[config.mk]
export PLATFORM = asap7
export DESIGN_NAME = mdio_master
export DESIGN_NICKNAME = d
export VERILOG_FILES = /design/src/rtl/mdio_master.sv
export SDC_FILE = /design/constraint.sdc
export NUM_CORES = 1
export LEC_CHECK = 0
export BUFFER_PORTS_ARGS = -buffer_cell BUFx4_ASAP7_75t_R
export CAP_MARGIN = 10
export CORE_UTILIZATION = 31
export CORNER = TC
export DETAILED_ROUTE_END_ITERATION = 16
export PLACE_DENSITY = 0.59
export SLEW_MARGIN = 10
export SYNTH_ARGS = -nofsm -noshare
export SYNTH_HDL_FRONTEND = slang
export SYNTH_SLANG_ARGS = --single-unit
[constraint.sdc]
# times in ps, capacitances in fF
create_clock -name clk -period 551 [get_ports clk]
set_clock_uncertainty 20 [all_clocks]
set_input_delay 55.1 -clock clk [delete_from_list [all_inputs] [get_ports clk]]
set_output_delay 55.1 -clock clk [all_outputs]
set_load 2 [all_outputs]
[src/rtl/mdio_master.sv]
`default_nettype none
// ============================================================================
// Module      : mdio_master
// Description : Single-clock Clause 22 MDIO management master. Accepts
//               read/write commands on a valid/ready interface, serialises
//               the frame on MDC/MDIO and returns a one-cycle response pulse
//               carrying read data and the turnaround error flag.
//               Optional feature macro: MDIO_PRE_SUPPRESS_EN (adds the
//               cfg_pre_skip input that drops the 32-bit preamble).
// Revision    : 1.0 - initial release
// ============================================================================
module mdio_master #(
    parameter int CLK_DIV = 10
) (
    input  logic        clk,
    input  logic        rstn,
    input  logic        cmd_valid,
    output logic        cmd_ready,
    input  logic        cmd_rd,
    input  logic [4:0]  cmd_phyad,
    input  logic [4:0]  cmd_regad,
    input  logic [15:0] cmd_wdata,
    output logic        rsp_valid,
    output logic [15:0] rsp_rdata,
    output logic        rsp_ta_err,
    output logic        busy,
    output logic        mdc,
    output logic        mdio_out,
    output logic        mdio_oe,
`ifdef MDIO_PRE_SUPPRESS_EN
    input  logic        cfg_pre_skip,
`endif
    input  logic        mdio_in
);

    localparam logic [2:0] c_st_idle = 3'd0;
    localparam logic [2:0] c_st_pre  = 3'd1;
    localparam logic [2:0] c_st_hdr  = 3'd2;
    localparam logic [2:0] c_st_ta   = 3'd3;
    localparam logic [2:0] c_st_data = 3'd4;
    localparam logic [2:0] c_st_done = 3'd5;

    localparam logic [7:0] c_div_reload = 8'(CLK_DIV - 1);

    logic [2:0]  r_state;
    logic [4:0]  r_bit_cnt;
    logic [7:0]  r_div_cnt;
    logic        r_mdc;
    logic        r_mdio_out;
    logic        r_mdio_oe;
    logic        r_rd;
    logic [31:0] r_tx;
    logic [15:0] r_rx;
    logic        r_ta_bad;
    logic [15:0] r_rdata;
    logic        r_ta_err;

    logic        w_pre_skip;
    logic [31:0] w_frame;
    logic        w_tick;
    logic [2:0]  w_nxt_state;
    logic [4:0]  w_nxt_cnt;

`ifdef MDIO_PRE_SUPPRESS_EN
    assign w_pre_skip = cfg_pre_skip;
`else
    assign w_pre_skip = 1'b0;
`endif

    // Everything after the preamble as one word; read TA/DATA slots are
    // placeholders since the pad is released for those bits.
    assign w_frame = {2'b01,
                      cmd_rd ? 2'b10 : 2'b01,
                      cmd_phyad,
                      cmd_regad,
                      cmd_rd ? 2'b11 : 2'b10,
                      cmd_rd ? 16'hFFFF : cmd_wdata};

    assign w_tick = (r_div_cnt == 8'd0);

    // Field sequencing: next state and bit count at the end of the current bit
    always_comb begin
        w_nxt_state = r_state;
        w_nxt_cnt   = r_bit_cnt - 5'd1;
        if (r_bit_cnt == 5'd0) begin
            case (r_state)
                c_st_pre: begin w_nxt_state = c_st_hdr;  w_nxt_cnt = 5'd13; end
                c_st_hdr: begin w_nxt_state = c_st_ta;   w_nxt_cnt = 5'd1;  end
                c_st_ta:  begin w_nxt_state = c_st_data; w_nxt_cnt = 5'd15; end
                default:  begin w_nxt_state = c_st_done; w_nxt_cnt = 5'd0;  end
            endcase
        end
    end

    // Frame engine: MDC divider, bit shifting, input sampling and response capture
    always_ff @(posedge clk or negedge rstn) begin
        if (!rstn) begin
            r_state    <= c_st_idle;
            r_bit_cnt  <= 5'd0;
            r_div_cnt  <= 8'd0;
            r_mdc      <= 1'b0;
            r_mdio_out <= 1'b1;
            r_mdio_oe  <= 1'b0;
            r_rd       <= 1'b0;
            r_tx       <= 32'd0;
            r_rx       <= 16'd0;
            r_ta_bad   <= 1'b0;
            r_rdata    <= 16'd0;
            r_ta_err   <= 1'b0;
        end else begin
            case (r_state)
                c_st_idle: begin
                    if (cmd_valid) begin
                        r_rd      <= cmd_rd;
                        r_div_cnt <= c_div_reload;
                        r_mdc     <= 1'b0;
                        r_mdio_oe <= 1'b1;
                        if (w_pre_skip) begin
                            r_state    <= c_st_hdr;
                            r_bit_cnt  <= 5'd13;
                            r_mdio_out <= w_frame[31];
                            r_tx       <= {w_frame[30:0], 1'b1};
                        end else begin
                            r_state    <= c_st_pre;
                            r_bit_cnt  <= 5'd31;
                            r_mdio_out <= 1'b1;
                            r_tx       <= w_frame;
                        end
                    end
                end
                c_st_pre, c_st_hdr, c_st_ta, c_st_data: begin
                    if (!w_tick) begin
                        r_div_cnt <= r_div_cnt - 8'd1;
                    end else begin
                        r_div_cnt <= c_div_reload;
                        if (!r_mdc) begin
                            // Rising MDC: sample the PHY
                            r_mdc <= 1'b1;
                            if (r_state == c_st_ta && r_bit_cnt == 5'd0)
                                r_ta_bad <= mdio_in;
                            if (r_state == c_st_data)
                                r_rx <= {r_rx[14:0], mdio_in};
                        end else begin
                            // Falling MDC: start of the next bit
                            r_mdc     <= 1'b0;
                            r_state   <= w_nxt_state;
                            r_bit_cnt <= w_nxt_cnt;
                            if (w_nxt_state == c_st_done) begin
                                r_mdio_oe  <= 1'b0;
                                r_mdio_out <= 1'b1;
                                r_rdata    <= r_rd ? r_rx : 16'd0;
                                r_ta_err   <= r_rd & r_ta_bad;
                            end else if (w_nxt_state == c_st_pre) begin
                                r_mdio_out <= 1'b1;
                            end else begin
                                r_mdio_out <= r_tx[31];
                                r_tx       <= {r_tx[30:0], 1'b1};
                                r_mdio_oe  <= !(r_rd && (w_nxt_state == c_st_ta ||
                                                         w_nxt_state == c_st_data));
                            end
                        end
                    end
                end
                c_st_done: r_state <= c_st_idle;
                default:   r_state <= c_st_idle;
            endcase
        end
    end

    assign cmd_ready  = (r_state == c_st_idle);
    assign busy       = (r_state != c_st_idle);
    assign rsp_valid  = (r_state == c_st_done);
    assign rsp_rdata  = r_rdata;
    assign rsp_ta_err = r_ta_err;
    assign mdc        = r_mdc;
    assign mdio_out   = r_mdio_out;
    assign mdio_oe    = r_mdio_oe;

endmodule
`default_nettype wire

# --- After elaboration in Yosys (flattened, before gate mapping) ---
# Cells that the tools add are included.
word_totals:
  regBits: 86
  in_bits: 31
  output_inout_bits: 23
op_classes:
  n_addsub: 2
  n_eq_ne: 15
  muxes: 40
  bitwise: 2
  reduce_logical: 20
op_table:
  columns: ["op", "n"]
  rows:
  - ["32-bit two-way mux", 5]
  - ["32-bit one-hot mux with 2 select lines", 1]
  - ["16-bit two-way mux", 2]
  - ["5-bit two-way mux", 4]
  - ["8-bit two-way mux", 2]
  - ["8-bit one-hot mux with 2 select lines", 1]
  - ["4-bit AND reduction", 4]
  - ["1-bit two-way mux", 13]
  - ["3-bit == test, second input constant", 4]
  - ["3-bit two-way mux", 4]
  - ["4-bit one-hot mux with 3 select lines", 1]
  - ["2-bit inequality test, second input constant", 5]
  - ["5-bit one-hot mux with 2 select lines", 1]
  - ["3-bit by 2-bit == test with 1-bit output, second input constant", 3]
  - ["3-bit one-hot mux with 3 select lines", 1]
  - ["8-bit logical NOT", 1]
  - ["8-bit by 1-bit subtractor with 8-bit output, second input constant", 1]
  - ["3-bit by 1-bit == test with 1-bit output, second input constant", 2]
  - ["1-bit one-hot mux with 2 select lines", 3]
  - ["3-bit one-hot mux with 2 select lines", 1]
  - ["3-bit AND reduction", 2]
  - ["6-bit AND reduction", 1]
  - ["5-bit logical NOT", 1]
  - ["5-bit AND reduction", 1]
  - ["other kinds (13)", 15]

# --- Depth between registers and ports, before layout ---
# Gate-level depths: netlist of the first run.
logic_depth:
  ltp_word: 12
  depth_mapped: 9
  ltp_nobuf: 5

# --- Worst setup path before layout of the first run ---
# OpenSTA, ideal clock, no wires.
synth_path:
  path_type: "flip-flop to flip-flop"
  start: "reg r_div_cnt[0]"
  end: "reg r_rdata[0] (netlist: rsp_rdata[0])"
  setup_time_ps: 26.9
  t_arrival_ps: 277.7
  required_ps: 504.1
  setup_slack_ps: 226.3
  path_stages_with_launch: 7
  path_buffers: 1
  period_less_slack_ps: 324.7
  cell_sequence: "DFFASRHQNx1 -> AND4x2 -> NAND2x1 -> OR4x2 -> BUFx3 -> OR3x1 -> OAI21x1"
synth_between:
  elab_chain_cells: 2
synth_lines:
  columns: ["element", "line", "rtl"]
  rows:
  - ["from (decl)", "47", "logic [7:0] r_div_cnt;"]
  - ["from (signal assigned)", "115", "r_div_cnt <= c_div_reload;"]
  - ["from (signal assigned)", "133", "r_div_cnt <= r_div_cnt - 8'd1;"]
  - ["from (signal assigned)", "135", "r_div_cnt <= c_div_reload;"]
  - ["8-bit logical NOT", "79", "assign w_tick = (r_div_cnt == 8'd0);"]
  - ["4-bit AND reduction (no line)", null, null]
  - ["to (signal assigned)", "151", "r_rdata <= r_rd ? r_rx : 16'd0;"]
  - ["to (decl)", "55", "logic [15:0] r_rdata;"]
# Every way passes these cells.
# A chain may end at the register's enable or synchronous reset.

# --- Worst setup path in the final report of the first run ---
layout_path:
  start: "reg r_bit_cnt[0]"
  end: "reg r_tx[1]"
layout_between:
  elab_chain_cells: 5
  word_cells_on_any_way: 7
  cone_classes: "eq/ne (4); mux (1); reduce/logical (2)"
layout_lines:
  columns: ["element", "line", "rtl"]
  rows:
  - ["from (decl)", "46", "logic [4:0] r_bit_cnt;"]
  - ["from (signal assigned)", "147", "r_bit_cnt <= w_nxt_cnt;"]
  - ["5-bit logical NOT *", "85", "if (r_bit_cnt == 5'd0) begin"]
  - ["3-bit two-way mux *", "85", null]
  - ["3-bit by 1-bit == test with 1-bit output or 3-bit == test (tied branches)", "153, 148", null]
  - ["2-bit inequality test (no line)", null, null]
  - ["6-bit AND reduction (no line) *", null, null]
  - ["to (signal assigned)", "122", "r_tx <= {w_frame[30:0], 1'b1};"]
  - ["to (signal assigned)", "127", "r_tx <= w_frame;"]
  - ["to (signal assigned)", "157", "r_tx <= {r_tx[30:0], 1'b1};"]
  - ["to (decl)", "52", "logic [31:0] r_tx;"]
# Every way passes the cells marked *; elsewhere a longest branch is shown, timed or not.

==> results of run 1 <==
## logic make-up after synthesis
group / count (synthesis)
AND/OR/NAND/NOR: 182
AO/OA/AOI/OAI: 102
flip-flops: 86
buffers and inverters: 79
XOR/XNOR: 4
other: 1
## critical path: stages, from the launching register on
cell and delay (ps):
DFFASRHQNx1 88, AND5x2 49, OR4x1 45, OA21x2 58
NAND2x2 101, AO21x1 37
## through the flow
step / std cells / hold WS [ps] / power, W
floorplan: 539 / 8.43 / 0.000125
global placement: 670 / 36.4 / 0.000135
detailed placement: 670 / 36.9 / 0.000135
CTS: 687 / 10.4 / 0.000259
global route: 687 / 8.90 / 0.000266
finish: 687 / 5.31 / 0.000257
## routing by layer
metal	share of wire (%)	track usage [%]	wire [um]	up-vias
M2	40	12.5	481	2519
M7	0	0	0	-
M3	49	10.7	592	252
M1	-	-	-	1700
M6	0	0	0	0
M4	8.9	2.13	107	18
M5	1.6	1.26	19	0
## path summary, 6_finish.rpt
kind	start	to	slack, ps	depth (start not counted)
min	rstn	rsp_rdata[12]	5	1
max reg2reg	r_bit_cnt[0]	r_tx[1]	125	5
min in group clk	cmd_valid	r_rd	14	3
max	r_bit_cnt[0]	r_tx[1]	125	5
max in group asynchronous	rstn	mdio_out	402	1
min reg2reg	rsp_rdata[7]	rsp_rdata[7]	35	1
## power by group through the flow
stage	registers, W	clock network [W]	logic (W)
2_1_floorplan	0.000120	0	0.00000495
3_3_place_gp	0.000120	0	0.0000145
3_5_place_dp	0.000120	0	0.0000146
4_1_cts	0.000116	0.000128	0.0000148
5_1_grt	0.000116	0.000134	0.0000160
6_report	0.000116	0.000126	0.0000148
## cell type report
| cell class | count | share of cell area, % |
|---|---|---|
| repair buffers | 57 | 7.33 |
| clock buffers | 15 | 2.46 |
| tie cells | 86 | 4.80 |
| inverters | 48 | 2.70 |
| flip-flops and latches | 86 | 41.6 |
| multi-input cells | 288 | 37.1 |
| well taps | 106 | 3.94 |
| clock inverters | 1 | 0.112 |
## cell usage after synthesis
master	instances
AND2x2	21
AND2x4	2
AND3x1	14
AND3x4	1
AND4x1	36
AND4x2	1
AND5x1	1
AND5x2	1
AO21x1	27
AO21x2	1
AO221x1	1
AO32x1	2
AOI21x1	33
AOI22x1	1
BUFx2	15
BUFx3	11
BUFx4f	2
BUFx6f	3
DFFASRHQNx1	86
INVx1	47
INVx2	1
NAND2x1	42
NAND2x2	1
NAND3x1	2
NOR2x1	7
OA211x2	2
OA21x2	9
OA22x2	3
OAI21x1	20
OAI22x1	3
OR2x2	11
OR3x1	39
OR4x1	2
OR4x2	1
TIEHIx1	1
XNOR2x1	1
XNOR2x2	3
## flip-flops by register name (all words and copies together), names as in the netlist, 3 cells and up
register	flops
r_div_cnt	8
r_bit_cnt	5
r_state	3
r_rx	16
rsp_rdata	16
r_tx	32
## what timing repair did
action,in CTS,in global routing
hold buffers,1,0
resized for setup,0,0
endpoints found under the hold margin,2,0
==> results.md, run 1 <==
* ANT nets after route at 0
* Worst setup EP type: register
* HPWL after detailed placement at between 800 and 900 um
* Rel. slew slack at 29.3%
* Largest area contributor in the netlist: DFFASRHQNx1
* Most frequent cells in the layout: DFFASRHQNx1, TIEHIx1, BUFx4
* Seq cells post-synth at 86
* Nets at 607
* Pwr/cell area at between 3000 and 4000 mW/mm^2
* Sw frac at approximately 27%
* Compound-Gate Fraction of Synth Area at 16.8%
* Placed cell areas at between 70 and 80 um^2
* Port Buffers at 53
* Area Overhead vs Synth at 17.8%
* Combinational share of power at 5.8%
* Leakage at between 60 and 70 nW
* Synthesized area at 66.5 um^2
* Slew @ Worst Pin at 226 ps
* Ratio of cells with drive above 1 in the final layout at between 20% and 30%
* I/O pins at 54
* Fmax at 2350 MHz
* RSZ-0062 raised after global routing: no
* Fin crit share at 77.2%
* Initial Util at around a third
* Final Max Slew Viols at 0
* Routed wire per std cell at 1.75 um
* Simple-gate share of the synthesized area at 25.9%
* Routed WL at ~1.2 mm
* Final setup vio count at 0
* Startpoint type of the worst setup path: register
* Utilization after layout at 37.6%
* CTS tree: built
* Clk root buf: BUFx4
* DRC viols at 0
* Hold crit path type: in -> async
* Main combinational cell family by area after synthesis: simple AND/OR/NAND/NOR gates
* Mapped Avg Cell Area at 0.147 um^2
* Num CTS Buffers at 9
* Ranking of synthesized cells by area: DFFASRHQNx1, AOI21x1, AND4x1, NAND2x1, OR3x1
* Register area share after synthesis at about 50%
* Die area at 277 um^2
* Reg clk slew, reported paths at between 20 and 25 ps
* Syn. warnings at 1
* Largest net degree at the start of global routing at 87
* Final Hold Violating Endpoints at 0
* Mapped Cells at 454
* Post-route setup slack at around 130 ps
* Setup total negative slack at 0 ps
* Area share of the largest cell type after synthesis at a little under 50%
* Core Region at 209 um^2
* Num rows at 53
* GP Congestion at 0.521
* Area occupied by multi-input gates at 29.1 um^2
* Internal at 0.000186 W
* Clk pwr share at between 40% and 50%
* ANT cells at 0
* Outcome: finished clean
* Peak supply drop at 1430 uV
* Overall Global Routing Usage at 5.44%
* GR Overflow Total at 0
* Seq pwr share at 45.2%
* Storage element area at between 30 and 40 um^2
* Critical path arrival at 453 ps
* Die Y-Extent at 16.7 um
* Clock Latency Late Sink at 64 ps
* First-pass GRT wire length at 2.00 mm
* Vias in the first global route at 4153
* Setup repair bufs after CTS at 0
* Pre-CTS WS at 127 ps
* Crit Path Max Fanout at 33
* Routed vias at between 4000 and 5000
* Die width at 16.7 um
* Req. time, crit path at 579 ps
* Xor/xnor share of the synthesized area at 0.986%
* Critical path class: reg -> reg
* Adder-cell share of the synthesized area at 0%
* Max-cap viol count at 0
* Starting DRT DRC Count at a little under 80
* # fillers at 1018
* CTS max path bufs at 2
* Unique masters post-synth at 37
* H-tree Lvls at 3
* CTS Sinks at 86
* Vias per cell at 6.53
* Sw Pwr at approximately 0.000070 W
* Minimum clock period at 426 ps
* Final instance area at around 80 um^2
* TritonRoute pass-1 iters at 4
No activity file was read; power rests on OpenSTA's default activity.
==> inputs of run 2 (changes only) <==
- PLACE_DENSITY: 0.59 -> 0.61
- clock period: 551 -> 345 ps (I/O delays scaled with it)
==> run 2 against run 1 <==
Effect of this change:
- critical path depth is 1 higher
- non-clock buffer count rose by 31
- die area stayed put
- via count is 2.1% higher
- flip-flop and latch count unchanged
- clock power rose by 44%
- critical path type unchanged
- largest cell class unchanged
==> results.md, run 2 (same netlist as run 1, synthesis figures left out) <==
* Slowest stage delay, CP at 68 ps (-33 ps)
* Area Overhead vs Synth at 21.7%
* Hold crit path type: in -> reg
* Worst R2R Start: r_div_cnt[3]
* TritonRoute pass-1 iters at 2 (-2)
* Fmax at 3040 MHz (+29%)
* Worst hold start: cmd_regad[0]
* GP Congestion at 0.534 (+2.4%)
* Die Y-Extent at 16.7 um (unchanged)
* Routing usage on M2 at 13.4% (+0.89 points)
* Final Max Slew Viols at 0 (unchanged)
* Area occupied by multi-input gates at 29.1 um^2 (unchanged)
* Die width at 16.7 um (unchanged)
* ANT nets after route at 0 (unchanged)
* Num CTS Buffers at 9 (unchanged)
* Clk root buf: BUFx4
* Most frequent cells in the layout: DFFASRHQNx1, TIEHIx1, BUFx4
* Buffers plus inverters on the worst setup path at 1 (+1)
* Storage element area at 32.6 um^2 (unchanged)
* Nets at 638 (+5.1%)
* WHS Path Cells at 4
* Final instance area at 81.0 um^2 (+3.3%)
* Fin cells at 715 (+4.1%)
* Reg2Reg Setup Slack at 16 ps (-110 ps)
* Num rows at 53 (unchanged)
* Top reg by flops: r_tx
* CP top delay family: simple AND/OR/NAND/NOR gates
* Routed wire per std cell at 1.75 um (about the same)
* Reg2Reg Depth at 6 (+1)
* Largest net degree at the start of global routing at 51 (-41%)
* Pwr/cell area at 4860 mW/mm^2 (+48%)
* Placed cell areas at 78.7 um^2 (+3.1%)
* Req. time, crit path at 373 ps (-206 ps)
* I/O pins at 54 (unchanged)
* Startpoint type of the worst setup path: register
* RSZ-0062 raised after global routing: no
* HPWL after detailed placement at 871 um (+7.0%)
* Fin crit share at 95.5% (+18 points)
* Outcome: finished clean
* Starting DRT DRC Count at 116 (+51%)
* CTS tree: built
* Peak supply drop at 1880 uV (+31%)
* Worst setup EP type: register
* # fillers at 983 (-3.4%)
* Vias in the first global route at 4233 (+1.9%)
* Setup repair bufs after CTS at 0 (unchanged)
* GRT M3 Usage at 10.8% (+0.032 points)
* Minimum clock period at 329 ps (-96.1 ps)
* Rel. slew slack at 31.0% (+1.7 points)
* Overall Global Routing Usage at 5.63% (+0.19 points)
* Grt M4 use at 2.38% (+0.25 points)
* First-pass GRT wire length at 2.06 mm (+3.0%)
* Setup total negative slack at 0 ps (unchanged)
* H-tree Lvls at 3 (unchanged)
* Reg clk slew, reported paths at 25 ps (about the same)
* Final Hold Violating Endpoints at 0 (unchanged)
* Port Buffers at 53 (unchanged)
* Crit-path cells: AND4x2 -> AND3x4 -> AO21x2 -> BUFx3 -> AND4x1 -> AO21x1
* Max FFs per register at 32 (unchanged)
* Clock Latency Late Sink at 64 ps (about the same)
* Critical path class: reg -> reg
* CTS max path bufs at 2 (unchanged)
* Total stage count of the critical path at 6 (+1)
* ANT cells at 0 (unchanged)
* Critical path arrival at 358 ps (-96 ps)
* # placed instances at 693 (+3.4%)
* Die area at 277 um^2 (unchanged)
* GR Overflow Total at 0 (unchanged)
* Vias per cell at 6.41 (-1.9%)
* Initial Util at 31.9% (unchanged)
* Final setup vio count at 0 (unchanged)
* Slowest cell on crit path: DFFASRHQNx1
* Leakage at 70.8 nW (+9.0%)
* Busiest grt layer: M2
* Tot Pwr at 0.000394 W (+53%)
* Resized Gates After CTS at 0 (unchanged)
* Ratio of cells with drive above 1 in the final layout at 26.1% (+3.6 points)
* Worst r2r dst: r_tx[3]
* Crit Path Max Fanout at 24 (-27%)
* Max-cap viol count at 0 (unchanged)
* DRC viols at 0 (unchanged)
* Routed vias at 4582 (+2.1%)
* CTS Sinks at 86 (unchanged)
* Slew @ Worst Pin at 221 ps (-5.47 ps)
* Hold-critical path endpoint: r_tx[18]
* Core Region at 209 um^2 (unchanged)
* Routed WL at 1.25 mm (+4.0%)
[run 2: cell types whose count changed in the layout (fill, tap and decap cells not counted)]
cell    before  now
BUFx8        3    2
BUFx3        3   20
INVx4        1    0
BUFx6f       0    6
BUFx2        2    9
[run 2: report_power, final]
group	leakage, nW	switching [W]	internal, W	total [W]
Sequential	13.8	0	0.000185	0.000185
Clock	2.17	0.0000917	0.0000905	0.000182
Combinational	54.8	0.0000163	0.00000962	0.0000259
[run 2: cell type report]
cell class	count	share of cell area (%)
clock buffer	13	2.07
inverter	48	2.61
multi-input combinational	288	35.9
sequential	86	40.3
tap	106	3.82
tie	86	4.64
timing repair buffer	88	10.7
[run 2: through the flow]
stage / hold WS (ps) / util (%) / setup WS (ps)
6_report: 4.44 / 38.8 / 15.5
5_1_grt: 0.693 / 38.8 / 4.07
4_1_cts: 1.10 / 38.8 / 16.9
3_5_place_dp: 36.9 / 37.7 / 20.5
3_3_place_gp: 36.4 / 37.7 / 24.9
2_1_floorplan: -12.2 / - / 20.3
[run 2: worst register-to-register path: stages (launching register included)]
cell and delay (ps):
DFFASRHQNx1 68, AND4x2 53, AND3x4 36, AO21x2 32, BUFx3 45, AND4x1 41
AO21x1 17
[run 2: worst max-delay path by stage]
stage	start	end
2_1_floorplan	r_div_cnt[0]	rsp_rdata[0]
3_3_place_gp	r_div_cnt[3]	r_tx[15]
3_5_place_dp	r_div_cnt[3]	r_tx[2]
4_1_cts	r_div_cnt[3]	r_tx[3]
5_1_grt	r_div_cnt[3]	r_tx[14]
6_report	r_div_cnt[3]	r_tx[3]
[run 2: repair_timing]
| action | in CTS | in global routing |
|---|---|---|
| endpoints found under the setup margin | 0 | 0 |
| endpoints found under the hold margin | 56 | 1 |
| hold buffers | 8 | 1 |
[run 2: metal layers]
layer  wire (um)  part of all wire (%)
M7             0                     0
M6             0                     0
M5            16                   1.3
M4           106                   8.5
M3           611                    49
M2           515                    41
==> inputs of run 3 (changes only) <==
- MAX_ROUTING_LAYER: default -> M5
- PLACE_DENSITY: 0.61 -> default
==> run 3 against run 2 <==
Effect of this change:
- combinational power barely moved
- first-iteration DRC count is 19% lower
- register-to-register slack worse by 8 ps
- clock power increased by 3%
- via count shrank 0.87%
- largest cell class unchanged
- largest power group is now clock
==> results.md, run 3 (same netlist as run 1, synthesis figures left out) <==
* Startpoint type of the worst setup path: register
* CTS Sinks at 86 (unchanged)
* Final Hold Violating Endpoints at 0 (unchanged)
* Initial Util at 31.9% (unchanged)
* Reg2Reg Setup Slack at 7 ps (-8 ps)
* Clock Latency Late Sink at 65 ps (about the same)
* Critical path arrival at 365 ps (+7 ps)
* ANT cells at 0 (unchanged)
* Reg clk slew, reported paths at 27 ps (+2 ps)
* Hold-critical path endpoint: r_tx[21]
* Crit Path Max Fanout at 18 (-25%)
* Routed vias at 4542 (-0.87%)
* Setup repair bufs after CTS at 0 (unchanged)
* Routed wl M4 at 71 um (-33%)
* First-pass GRT wire length at 2.09 mm (+1.4%)
* Most frequent cells in the layout: DFFASRHQNx1, TIEHIx1, BUFx4
* Placed cell areas at 78.5 um^2 (-0.15%)
* Overall Global Routing Usage at 7.41% (+1.8 points)
* Pwr/cell area at 4930 mW/mm^2 (+1.4%)
* Worst hold start: cmd_regad[3]
* Leakage at 70.7 nW (-0.15%)
* Fin crit share at 97.8% (+2.3 points)
* Req. time, crit path at 372 ps (about the same)
* Buffers plus inverters on the worst setup path at 1 (unchanged)
* CP top delay family: simple AND/OR/NAND/NOR gates
* Top Metal Used: M5
* Nets at 637 (-0.16%)
* Num CTS Buffers at 9 (unchanged)
* RSZ-0062 raised after global routing: no
* Ratio of cells with drive above 1 in the final layout at 26.4% (+0.24 points)
* Fmax at 2960 MHz (-2.4%)
* Peak supply drop at 2010 uV (+7.0%)
* Worst R2R Start: r_bit_cnt[0]
* Post-CTS Hold Fix Bufs at 9 (+1)
* Worst setup EP type: register
* Hold crit path type: in -> reg
* Tot Pwr at 0.000399 W (+1.5%)
* Final instance area at 81.1 um^2 (+0.11%)
* Core Region at 209 um^2 (unchanged)
* Vias per cell at 6.33 (-1.1%)
* Slowest stage delay, CP at 88 ps (+19 ps)
* H-tree Lvls at 3 (unchanged)
* Final Max Slew Viols at 0 (unchanged)
* Clk root buf: BUFx4
* Setup total negative slack at 0 ps (unchanged)
* WL M3 at 618 um (+1.1%)
* Die width at 16.7 um (unchanged)
* M2 WL at 546 um (+6.0%)
* GR Overflow Total at 0 (unchanged)
* Pre-CTS WS at 15.2 ps (-5.28 ps)
* Final setup vio count at 0 (unchanged)
* Routed WL at 1.26 mm (+0.96%)
* Reg2Reg Depth at 6 (unchanged)
* Total stage count of the critical path at 6 (unchanged)
* Post-route setup slack at 7.43 ps (-8.11 ps)
* Num rows at 53 (unchanged)
* Die area at 277 um^2 (unchanged)
* GP Congestion at 0.574 (+7.5%)
* WHS Path Cells at 4 (unchanged)
* Top reg by flops: r_tx
* Crit-path cells: AND5x2 -> OR4x1 -> OA21x2 -> BUFx3 -> AND4x1 -> AO21x1
* Die Y-Extent at 16.7 um (unchanged)
* Starting DRT DRC Count at 94 (-19%)
* Resized Gates After CTS at 0 (unchanged)
* HPWL after detailed placement at 872 um (+0.14%)
* TritonRoute pass-1 iters at 3 (+1)
* Slowest cell on crit path: DFFASRHQNx1
* Max FFs per register at 32 (unchanged)
* I/O pins at 54 (unchanged)
* CTS max path bufs at 2 (unchanged)
* Largest net degree at the start of global routing at 50 (-2.0%)
* Routed wire per std cell at 1.76 um (+0.68%)
* CTS tree: built
* Rel. slew slack at 30.0% (-1.0 points)
* Area Overhead vs Synth at 21.8%
* Outcome: finished clean
* Port Buffers at 53 (unchanged)
* DRC viols at 0 (unchanged)
* Slew @ Worst Pin at 224 ps (+3.35 ps)
* Minimum clock period at 338 ps (+8.11 ps)
* Max-cap viol count at 0 (unchanged)
* ANT nets after route at 0 (unchanged)
* Critical path class: reg -> reg
* Worst r2r dst: r_tx[10]
* # fillers at 1017 (+3.5%)
* Vias in the first global route at 4341 (+2.6%)
run 3: changes by cell type in the layout (fill, tap and decap cells not counted):
cell	before	now
INVx5	0	1
INVx3	0	2
BUFx10	2	1
INVx4	0	1
BUFx6f	6	7
BUFx2	9	10
BUFx3	20	17
run 3: worst reg2reg max path, delay by kind of cell (launching register included):
kind,cells,stage delay [ps]
and+or+nand+nor,3,127
DFF,1,88
AOI/OAI and AO/OA,2,48
buffers and inverters,1,37
run 3: layout make-up:
class	count	area, um^2	share of cell area [%]
sequential	86	32.6	40.2
multi-input combinational	288	29.1	35.8
timing repair buffer	87	8.65	10.7
tie	86	3.76	4.64
tap	106	3.09	3.81
inverter	48	2.11	2.61
clock buffer	12	1.47	1.82
clock inverter	4	0.335	0.414
run 3: report_power, final:
group          internal (W)  switching (W)
Sequential         0.000185              0
Clock             0.0000840       0.000104
Combinational    0.00000983      0.0000163
Total              0.000279       0.000120
run 3: stage by stage:
step | utilization [%] | instances | hold WS [ps]
floorplan | - | 539 | -12.2
CTS | 38.8 | 716 | 0.598
finish | 38.9 | 717 | 4.55
detailed placement | 37.6 | 691 | 36.9
global route | 38.9 | 717 | 0.102
global placement | 37.6 | 691 | 36.4
run 3: worst max path at each step:
stage | from | endpoint | slack [ps]
global route | r_bit_cnt[0] | r_tx[13] | 2
global placement | r_bit_cnt[0] | r_tx[5] | 24
detailed placement | r_bit_cnt[0] | r_tx[3] | 15
finish | r_bit_cnt[0] | r_tx[10] | 7
floorplan | r_div_cnt[0] | rsp_rdata[0] | 20
CTS | r_bit_cnt[0] | r_tx[12] | 12
run 3: metal layers:
metal | up-vias | global-route usage, %
M7 | - | -
M6 | 0 | -
M5 | 0 | 1.42
M4 | 19 | 1.64
M3 | 192 | 10.9
M2 | 2571 | 13.9
M1 | 1760 | -
